[config.mk]
export PLATFORM = ihp-sg13g2
export DESIGN_NAME = design_select_sequencer_flat
export DESIGN_NICKNAME = d
export VERILOG_FILES = /design/src/rtl/design_select_sequencer_if.sv /design/src/rtl/design_select_sequencer.sv /design/src/flat_wrapper.sv
export SDC_FILE = /design/constraint.sdc
export NUM_CORES = 1
export LEC_CHECK = 0
export BUFFER_PORTS_ARGS = -buffer_cell sg13g2_buf_2
export CAP_MARGIN = 20
export CORE_MARGIN = 22
export CORE_UTILIZATION = 50
export CTS_BUF_LIST = sg13g2_buf_16
export CTS_CLUSTER_DIAMETER = 80
export DETAILED_ROUTE_END_ITERATION = 10
export PLACE_DENSITY = 0.86
export SLEW_MARGIN = 15
export SYNTH_ARGS = -nofsm -noshare
export SYNTH_HDL_FRONTEND = slang
export SYNTH_SLANG_ARGS = --single-unit
[constraint.sdc]
create_clock -name clk -period 0.9 [get_ports clk]
set_input_delay 0.045 -clock clk [delete_from_list [all_inputs] [get_ports clk]]
set_output_delay 0.045 -clock clk [all_outputs]
set_load 0.1 [all_outputs]
[src/rtl/design_select_sequencer_if.sv]
// Select-request handshake plus the reset-hold / I/O-enable outputs of the project sequencer.
interface design_select_sequencer_if #(
  parameter int NUM_PROJECTS = 13,
  parameter int SELW         = $clog2(NUM_PROJECTS+1)
);
  logic                    req_valid;
  logic [SELW-1:0]         req_sel;
  logic                    req_ready;
  logic                    req_err;
  logic [NUM_PROJECTS:1]   designs_cs;
  logic [SELW-1:0]         active_sel;
  logic                    io_enable;
  logic                    busy;

  modport slave (
    input  req_valid, req_sel,
    output req_ready, req_err, designs_cs, active_sel, io_enable, busy
  );

  modport master (
    output req_valid, req_sel,
    input  req_ready, req_err, designs_cs, active_sel, io_enable, busy
  );
endinterface

[src/rtl/design_select_sequencer.sv]
// Break-before-make project switch: isolate I/O, hold all projects in reset,
// release the chosen one, then re-enable I/O after the router synchronizer settles.
module design_select_sequencer #(
  parameter int NUM_PROJECTS = 13,
  parameter int HOLD_CYCLES  = 16,
  parameter int SYNC_CYCLES  = 3,
  parameter int SELW         = $clog2(NUM_PROJECTS+1)
) (
  input  logic                       clk,
  input  logic                       n_rst,
  design_select_sequencer_if.slave   bus
);
  localparam int MAXC = (HOLD_CYCLES > SYNC_CYCLES) ? HOLD_CYCLES : SYNC_CYCLES;
  localparam int CNTW = $clog2(MAXC+1);
  localparam logic [SELW-1:0] MAXID = SELW'(NUM_PROJECTS);

  typedef enum logic [2:0] {S_IDLE, S_ISOLATE, S_HOLD, S_RELEASE, S_SETTLE} state_t;

  state_t                 r_state, w_next;
  logic [CNTW-1:0]        r_cnt;
  logic [SELW-1:0]        r_pend;
  logic [NUM_PROJECTS:1]  r_cs;
  logic [SELW-1:0]        r_act;
  logic                   r_io;
  logic                   r_err;

  logic                   w_accept, w_id_ok, w_hold_done, w_settle_done;
  logic [NUM_PROJECTS:1]  w_rel_mask;

  assign w_accept      = bus.req_valid & (r_state == S_IDLE);
  assign w_id_ok       = (bus.req_sel <= MAXID);
  assign w_hold_done   = (r_cnt == CNTW'(HOLD_CYCLES-1));
  assign w_settle_done = (r_cnt == CNTW'(SYNC_CYCLES-1));

  // Only the pending project's hold bit drops; ID 0 never matches, so all stay held.
  always_comb begin
    w_rel_mask = '1;
    for (int i = 1; i <= NUM_PROJECTS; i++)
      w_rel_mask[i] = (r_pend != SELW'(i));
  end

  always_comb begin
    w_next = r_state;
    case (r_state)
      S_IDLE:    if (w_accept && w_id_ok) w_next = S_ISOLATE;
      S_ISOLATE: w_next = S_HOLD;
      S_HOLD:    if (w_hold_done) w_next = (r_pend == '0) ? S_IDLE : S_RELEASE;
      S_RELEASE: w_next = S_SETTLE;
      S_SETTLE:  if (w_settle_done) w_next = S_IDLE;
      default:   w_next = S_IDLE;
    endcase
  end

  always_ff @(posedge clk or negedge n_rst) begin
    if (!n_rst) r_state <= S_IDLE;
    else        r_state <= w_next;
  end

  // Reset hold is reasserted one cycle after io_enable falls, so the mux is
  // already gated when the previously active project's bit rises.
  always_ff @(posedge clk or negedge n_rst) begin
    if (!n_rst) begin
      r_cnt  <= '0;
      r_pend <= '0;
      r_cs   <= '1;
      r_act  <= '0;
      r_io   <= 1'b0;
      r_err  <= 1'b0;
    end else begin
      r_err <= w_accept & ~w_id_ok;
      case (r_state)
        S_IDLE:    if (w_accept && w_id_ok) r_pend <= bus.req_sel;
        S_ISOLATE: begin
          r_io  <= 1'b0;
          r_cnt <= '0;
        end
        S_HOLD: begin
          r_cs  <= '1;
          r_act <= '0;
          r_cnt <= w_hold_done ? '0 : r_cnt + 1'b1;
        end
        S_RELEASE: begin
          r_cs  <= w_rel_mask;
          r_act <= r_pend;
          r_cnt <= '0;
        end
        S_SETTLE: begin
          if (w_settle_done) begin
            r_io  <= 1'b1;
            r_cnt <= '0;
          end else begin
            r_cnt <= r_cnt + 1'b1;
          end
        end
        default: ;
      endcase
    end
  end

  assign bus.req_ready  = (r_state == S_IDLE) & n_rst;
  assign bus.busy       = (r_state != S_IDLE);
  assign bus.req_err    = r_err;
  assign bus.designs_cs = r_cs;
  assign bus.active_sel = r_act;
  assign bus.io_enable  = r_io;
endmodule

[src/flat_wrapper.sv]
// flat-port wrapper written by rule: the top's interface ports become plain ports
module design_select_sequencer_flat 
#(
  parameter int NUM_PROJECTS = 13,
  parameter int HOLD_CYCLES  = 16,
  parameter int SYNC_CYCLES  = 3,
  parameter int SELW         = $clog2(NUM_PROJECTS+1)
)
  (clk, n_rst, bus_req_valid, bus_req_sel, bus_req_ready, bus_req_err, bus_designs_cs, bus_active_sel, bus_io_enable, bus_busy);
  design_select_sequencer_if #(.NUM_PROJECTS(NUM_PROJECTS), .SELW(SELW)) bus_i ();
  input  logic clk;
  input  logic n_rst;
  input wire logic [$bits(bus_i.req_valid)-1:0] bus_req_valid;
  input wire logic [$bits(bus_i.req_sel)-1:0] bus_req_sel;
  output wire logic [$bits(bus_i.req_ready)-1:0] bus_req_ready;
  output wire logic [$bits(bus_i.req_err)-1:0] bus_req_err;
  output wire logic [$bits(bus_i.designs_cs)-1:0] bus_designs_cs;
  output wire logic [$bits(bus_i.active_sel)-1:0] bus_active_sel;
  output wire logic [$bits(bus_i.io_enable)-1:0] bus_io_enable;
  output wire logic [$bits(bus_i.busy)-1:0] bus_busy;
  assign bus_i.req_valid = bus_req_valid;
  assign bus_i.req_sel = bus_req_sel;
  assign bus_req_ready = bus_i.req_ready;
  assign bus_req_err = bus_i.req_err;
  assign bus_designs_cs = bus_i.designs_cs;
  assign bus_active_sel = bus_i.active_sel;
  assign bus_io_enable = bus_i.io_enable;
  assign bus_busy = bus_i.busy;
  design_select_sequencer #(.NUM_PROJECTS(NUM_PROJECTS), .HOLD_CYCLES(HOLD_CYCLES), .SYNC_CYCLES(SYNC_CYCLES), .SELW(SELW)) u_core (.clk(clk), .n_rst(n_rst), .bus(bus_i));
endmodule
==> metrics.csv, run 1 <==
metric,value,unit
outcome,finished clean,
insertion_delay,160,ps
drv_fanout,0,
cp_max_fo,6,
dp.cells,239,
die_w,119,µm
synth_flop_cell,dfrbpq_1,
netlist_instances,184,
tap_cells,0,
dp_hpwl,4110,µm
relSlewSlack,91.2,%
crit_type,reg -> reg,
crit_top_cell,buf_1,
die_h,119,µm
fin_nets,257,
syn_area,0.00284,mm²
overflow,0,
finalCritPeriodShare,98.1,%
drcViolationCount,0,
hold_path_end,u_core.bus.req_err,
cts_tree,done,
setup_violations,0,
finish.utilization,70.7,%
synthMuxAreaShare,0.638,%
r2r_end,u_core.r_cnt[3],
synth_nets,191,
finalNonFillerCells,249,
reg2reg_slack,20,ps
synth_xor_xnor_area_share,0.511,%
yosys_register_bits,31,
io_pins,28,
rsz0062_at_grt,yes,
track_usage,5.54,%
r2r_start,u_core.r_state[0],
routed_wl,5620,µm
cts-buffers-inserted,9,
critPathLaunchType,flip-flop,
power.density,1830,mW/mm²
clockBufferDepth,2,
wl_per_cell,22.6,µm
p_comb_share,34.8,%
min_from,bus_req_valid,
yosysTopAreaCell,dfrbpq_1,
mostFrequentLayoutCell,buf_2,
cap_violations,0,
ys.warnings.count,1,
grt_max_degree,9,
finalClockSkew,4.82,ps
power_frac_clock,27.8,%
worst_pin_slew,220,ps
cpPeakStageDelay,220,ps
crit_chain,buf_1 > buf_1 > nor2b_1 > a221oi_1 > o21ai_1,
p_int,4.70,mW
critPathArrivalTime,920,ps
num_vias,1448,
clock-root-buffer,buf_16,
synth_area_leaders,"dfrbpq_1 (53%), o21ai_1 (8.6%), nand2_1 (6.1%)",
peakVddDrop,11800,µV
n_antenna_cell,0,
area_growth,33.7,%
worstSetupEndpointType,flip-flop,
ant_nets,0,
placed_area,0.00333,mm²
hp-class,in -> reg,
synth_comb_area_leader,simple AND/OR/NAND/NOR gates,
whs_path_depth,3,
port_buffers,27,
drive_gt1_share,23.7,%
drt_first_pass_iters,4,
viasPerCell,5.82,
worstPathRequired,940,ps
core,0.00538,mm²
p_sw_share,32.5,%
synth_cell_types,28,
reg2reg_depth,5,
initialDrtViolationCount,124,
grt_pass1_wl,8510,µm
globalplace.congestion,0.502,
rows,19,
antenna_found_initial,0,
yosys.area.top_type_share,53.4,%
p_leak,134,nW
seq_area_frac_synth,53.4,%
grt_pass1_vias,1389,
seq_power_share,37.3,%
htreeDepth,3,
synth_compound_area_share,14.9,%
initial_core_util,52.9,%
critPathSlowestCell,dfrbpq_2,
p_sw,2.26,mW
die_area,0.0143,mm²
syn_area_per_cell,15.5,µm²
path_clk_slew,20,ps
synthSimpleGateAreaFrac,22.4,%
fin_crit,883,ps
hold_viol_final,0,
mostFrequentLayoutCells,"buf_2 (33), dfrbpq_1 (29), inv_1 (28)",
final_area,0.00380,mm²
power.total,6.96,mW
fillers,219,
fmaxAchievable,1130,MHz
slew_viol_final,0,
cts.sinks,31,
-- worst max-delay path, delay by kind of cell, from the launching register on --
family	cells	cell delay, ps
buffers and inverters	2	290
flip-flops	1	220
AO/OA/AOI/OAI	2	200
AND/OR/NAND/NOR	1	50
-- worst max-delay path by stage --
stage                           endpoint  slack [ps]  cells after the start         startpoint
3_5_place_dp   u_core.bus.designs_cs[12]          20                      4  u_core.r_state[0]
3_3_place_gp   u_core.bus.designs_cs[12]          40                      4  u_core.r_state[1]
5_1_grt                  u_core.r_cnt[3]          -4                      5  u_core.r_state[0]
4_1_cts        u_core.bus.designs_cs[12]           2                      4  u_core.r_state[0]
6_report                 u_core.r_cnt[3]          20                      5  u_core.r_state[0]
2_1_floorplan           u_core.r_pend[0]          40                      5  u_core.r_state[2]
-- state kept, by name (all words and copies together), names as in the netlist --
signal                 count
u_core.r_cnt               5
u_core.r_state             3
u_core.bus.designs_cs     13
u_core.bus.io_enable       1
u_core.bus.req_err         1
u_core.bus.active_sel      4
u_core.r_pend              4
-- cell type report --
| type | instances | area (µm²) | area share, % |
|---|---|---|---|
| Sequential cell | 31 | 1520 | 40.0 |
| Multi-Input combinational cell | 118 | 1120 | 29.5 |
| Timing Repair Buffer | 62 | 588 | 15.5 |
| Clock buffer | 9 | 408 | 10.7 |
| Inverter | 28 | 154 | 4.06 |
| Clock inverter | 1 | 5.44 | 0.143 |
-- stage by stage --
step	setup WS (ps)	hold slack, ps	setup TNS (ps)
detailed placement	15.7	220	0
CTS	2.00	52.2	0
global placement	40.1	210	0
floorplan	39.5	133	0
global route	-3.66	73.9	-4.63
finish	17.3	57.9	0
-- cells by family after synthesis --
group,count (synthesis)
muxes,1
and+or+nand+nor,72
buffers and inverters,35
DFF,31
xor gates and xnor gates,1
AOI/OAI and AO/OA,44
-- Yosys cell counts (all sizes together) (2+ instances only) --
library cell	number
o21ai	27
a22oi	2
nor4	2
nand2	25
nand3	7
or3	2
nand2b	9
buf	7
a221oi	2
or2	2
a21oi	10
nor3	8
dfrbpq	31
nor2	6
a21o	3
inv	28
and2	3
nor2b	3
nand4	2
-- power groups by stage --
stage	sequential (mW)	combinational (mW)	clock (mW)
after floorplan	2.90	1.34	0
after global placement	2.57	2.27	0
after detailed placement	2.59	2.31	0
after CTS	2.58	2.34	1.95
after global routing	2.63	2.60	2.00
final	2.60	2.43	1.94
-- metal layers --
metal | vias up | wire length, µm | global-route usage, %
Metal1 | 766 | - | -
Metal3 | 33 | 2300 | 7.79
Metal4 | 0 | 201 | 0.135
Metal5 | - | 0 | 0
Metal2 | 649 | 3110 | 15.2
-- what timing repair did --
action | in CTS | in global routing
endpoints found under the setup margin | 2 | 21
setup buffers | 0 | 0
hold buffers | 0 | 0
pin swaps | 0 | 1
gates resized for setup | 1 | 15
hold endpoints to repair | 0 | 0
(Power assumes the default switching activity.)
==> inputs of run 2 (changes only) <==
HOLD_SLACK_MARGIN = 0.15   (was default)
==> run 2 against run 1 <==
Design area rose by 2.6%. Routed wire length rose by 1.5%. First-iteration DRC count is 27% lower. Total power grew 0.26%. Worst setup slack got worse by 4.8 ps. Cell count increased by 2.4%. Global-route usage grew 0.12 points. Combinational power about the same. Sequential power about the same. Fmax down 0.55%. Register-to-register slack hardly changed.
==> metrics.csv, run 2 (same netlist as run 1, synthesis figures left out) <==
metric,value,unit
dp_hpwl,4110,µm
relSlewSlack,91.2,%
setup_violations,0,
die_h,119,µm
finish.utilization,72.5,%
finalClockSkew,4.12,ps
clock-root-buffer,buf_16,
rows,19,
min_from,u_core.bus.designs_cs[12],
initialDrtViolationCount,90,
fin_nets,263,
num_vias,1472,
n_antenna_cell,0,
crit_type,reg -> reg,
die_w,119,µm
rsz0062_at_grt,yes,
p_leak,130,nW
holdWs,285,ps
hold_viol_final,0,
peakVddDrop,11800,µV
core,0.00538,mm²
fillers,211,
r2r_start,u_core.r_state[0],
regArea,0.00152,mm²
cts.sinks,31,
outcome,finished clean,
cts_tree,done,
clockBufferDepth,2,
fin_crit,888,ps
cap_violations,0,
drcViolationCount,0,
mostFrequentLayoutCell,buf_2,
drv_fanout,0,
critPathLaunchType,flip-flop,
track_usage,5.66,%
htreeDepth,3,
cp_max_fo,6,
port_buffers,27,
grt_pass1_wl,8710,µm
critPathArrivalTime,920,ps
io_pins,28,
antenna_found_initial,0,
largest_register_ff_count,13,
power.density,1790,mW/mm²
die_area,0.0143,mm²
area_growth,37.1,%
initial_core_util,52.9,%
multi_input_area,0.00112,mm²
hp-class,reg -> reg,
insertion_delay,160,ps
cp-startpoint,u_core.r_state[0],
fmaxAchievable,1130,MHz
worstPathRequired,940,ps
metal2_length,3190,µm
wl_metal4,220,µm
wl_per_cell,22.3,µm
drt_first_pass_iters,5,
grt_pass1_vias,1415,
mostFrequentLayoutCells,"buf_2 (33), dfrbpq_1 (29), inv_1 (28)",
path_clk_slew,20,ps
slew_viol_final,0,
routed_wl,5700,µm
overflow,0,
drive_gt1_share,23.1,%
dr_wl_metal3,2270,µm
worstSetupEndpointType,flip-flop,
viasPerCell,5.77,
highest_layer,Metal5,
worst_pin_slew,220,ps
cts-buffers-inserted,9,
finalCritPeriodShare,98.6,%
grt_max_degree,9,
globalplace.congestion,0.502,
ant_nets,0,
tap_cells,0,
run 2: changes by cell type in the layout (fill, tap and decap cells not counted):
cell and change:
dlygate4sd3_1 +6
run 2: area by class of cell:
| cell class | instances | area share, % |
|---|---|---|
| clock inverter | 1 | 0.140 |
| clock buffer | 9 | 10.5 |
| sequential | 31 | 39.0 |
| inverter | 28 | 3.96 |
| multi-input combinational | 118 | 28.8 |
| timing repair buffer | 68 | 17.6 |
run 2: critical path: stages (launching register included):
cell and delay, ps:
dfrbpq_2 220, buf_1 140, buf_1 150, nor2b_1 50, a221oi_1 140, o21ai_1 60
run 2: final timing paths:
path	slack (ps)	end	cells after the start
min reg2reg	280	u_core.bus.designs_cs[12]	2
min	280	u_core.bus.designs_cs[12]	2
min in group asynchronous	500	u_core.bus.req_err	2
max reg2reg	10	u_core.r_cnt[3]	5
max in group asynchronous	120	u_core.r_pend[0]	4
max	10	u_core.r_cnt[3]	5
run 2: through the flow:
| step | TNS [ps] | cells | area (µm²) | setup WS (ps) | power (mW) |
|---|---|---|---|---|---|
| 6_report | 0 | 255 | 3900 | 12.4 | 6.98 |
| 5_1_grt | -4.63 | 255 | 3900 | -3.66 | 7.25 |
| 4_1_cts | 0 | 255 | 3840 | 2.00 | 6.89 |
| 3_5_place_dp | 0 | 239 | 3330 | 15.7 | 4.90 |
| 3_3_place_gp | 0 | 239 | 3330 | 40.1 | 4.85 |
| 2_1_floorplan | 0 | 184 | 2840 | 39.5 | 4.24 |
run 2: per-layer routing:
| layer | track usage (%) | vias up |
|---|---|---|
| Metal5 | 0 | - |
| Metal1 | - | 779 |
| Metal3 | 7.81 | 44 |
| Metal2 | 15.8 | 647 |
| Metal4 | 0.135 | 2 |
run 2: where the power goes:
part	total (mW)	internal, mW	switching, mW
registers	2.60	2.43	0.169
logic	2.45	0.836	1.61
clock network	1.93	1.45	0.483
total	6.98	4.72	2.26
run 2: timing repair:
action | in CTS | in global routing
hold buffers | 6 | 0
gates resized for setup | 1 | 15
pin swaps | 0 | 1
endpoints found under the setup margin | 2 | 21
setup buffers | 0 | 0
cloned | 0 | 0
hold endpoints to repair | 7 | 0
==> inputs of run 3 (changes only) <==
CORE_MARGIN = 20   (was 22)
CTS_CLUSTER_SIZE = 4   (was default)
==> run 3 against run 2 <==
The run now ends with setup timing unresolved. Sequential power hardly changed. Clock power hardly changed. Core utilization is 1.3 points higher. Sequential share of layout area is 0.62 points lower.
==> metrics.csv, run 3 (same netlist as run 1, synthesis figures left out) <==
metric,value,unit
outcome,"finished, violations left",
violations,setup timing,
die_w,115,µm
setup_violations,1,
worst_pin_slew,222,ps
io_pins,28,
initialDrtViolationCount,95,
cts-buffers-inserted,9,
hold_viol_final,0,
p_sw,2.32,mW
placed_area,0.00331,mm²
slew_viol_final,0,
power.density,1790,mW/mm²
core,0.00538,mm²
num_vias,1500,
cap_violations,0,
drv_fanout,0,
drive_gt1_share,28.2,%
ant_nets,0,
final_area,0.00397,mm²
finalClockSkew,2.18,ps
path_clk_slew,20,ps
seq_power_share,37.0,%
power.total,7.12,mW
setup_tns,-35.5,ps
n_antenna_cell,0,
peakVddDrop,16600,µV
largest_register_ff_count,13,
holdWs,283,ps
fmaxAchievable,1070,MHz
routed_wl,5900,µm
cts_tree,done,
fin_crit,936,ps
area_growth,39.7,%
htreeDepth,3,
p_comb_share,35.8,%
overflow,0,
critPathArrivalTime,950,ps
viasPerCell,5.88,
die_h,115,µm
dp_hpwl,3960,µm
drt_first_pass_iters,4,
power_frac_clock,27.2,%
cp-startpoint,u_core.r_state[1],
wl_per_cell,23.1,µm
critPathLaunchType,flip-flop,
grt_pass1_vias,1416,
insertion_delay,160,ps
crit_type,reg -> reg,
rows,19,
clock-root-buffer,buf_16,
worstPathRequired,910,ps
rsz0062_at_grt,yes,
globalplace.congestion,0.506,
hp-class,reg -> reg,
p_leak,127,nW
min_from,u_core.bus.designs_cs[11],
cp_max_fo,4,
port_buffers,27,
mostFrequentLayoutCells,"buf_2 (37), inv_1 (28), o21ai_1 (27), dfrbpq_1 (27), nand2_1 (23)",
cts.sinks,31,
p_int,4.81,mW
grt_max_degree,9,
track_usage,6.04,%
p_sw_share,32.5,%
initial_core_util,52.9,%
die_area,0.0133,mm²
mostFrequentLayoutCell,buf_2,
setup_slack,-35.5,ps
fin_nets,263,
tap_cells,0,
grt_pass1_wl,8960,µm
clockBufferDepth,2,
worstSetupEndpointType,flip-flop,
finalCritPeriodShare,104,%
r2r_start,u_core.r_state[1],
antenna_found_initial,0,
drcViolationCount,0,
relSlewSlack,91.1,%
run 3: changes by cell type in the layout (fill, tap and decap cells not counted), moves of 2 or more:
cell	before	now
buf_2	33	37
buf_1	25	17
dfrbpq_1	29	27
buf_4	1	3
buf_8	2	4
dfrbpq_2	2	4
run 3: power by group through the flow:
stage          clock, mW  combinational (mW)  sequential [mW]
2_1_floorplan          0                1.34             2.90
3_3_place_gp           0                2.24             2.58
3_5_place_dp           0                2.28             2.59
4_1_cts             1.95                2.37             2.60
5_1_grt             2.00                2.74             2.67
6_report            1.94                2.55             2.63
run 3: area by class of cell:
class                   instances  area, µm²
clock inverters                 1       5.44
fillers                       210       1410
inverters                      28        154
repair buffers                 68        740
flip-flops and latches         31       1530
multi-input cells             118       1140
clock buffers                   9        408
run 3: critical path: stages, from the launching register on:
cell      delay, ps
dfrbpq_2        200
nor2b_2         130
and3_2          170
nand3b_1        140
o21ai_1         150
run 3: metal layers:
layer   vias to the layer above  routed length, µm  global-route usage [%]
Metal2                      659               3270                    16.8
Metal3                       54               2320                    8.45
Metal4                        2                294                       0
Metal5                        -                 18                       0
Metal1                      785                  -                       -
run 3: repair_timing:
| action | in CTS | in global routing |
|---|---|---|
| hold buffers | 6 | 0 |
| resized for setup | 6 | 20 |
| hold endpoints to repair | 7 | 0 |
| setup endpoints to repair | 6 | 20 |
| setup buffers | 1 | 5 |
| pin swaps | 1 | 8 |
run 3: path summary, 6_finish.rpt:
path / slack [ps] / cells after the start / to
setup / recovery: -40 / 4 / u_core.bus.designs_cs[12]
hold / removal: 280 / 2 / u_core.bus.designs_cs[11]
setup reg to reg: -40 / 4 / u_core.bus.designs_cs[12]
hold reg to reg: 280 / 2 / u_core.bus.designs_cs[11]
max in group asynchronous: 120 / 3 / u_core.bus.designs_cs[1]
min in group asynchronous: 500 / 2 / u_core.bus.designs_cs[3]
run 3: stage by stage:
stage	instances	utilization, %	setup WS (ps)
after floorplan	184	-	39.5
after global placement	234	61.6	45.5
after detailed placement	234	61.6	24.4
after CTS	251	71.8	1.53
after global routing	255	73.9	-70.0
final	255	73.9	-35.5
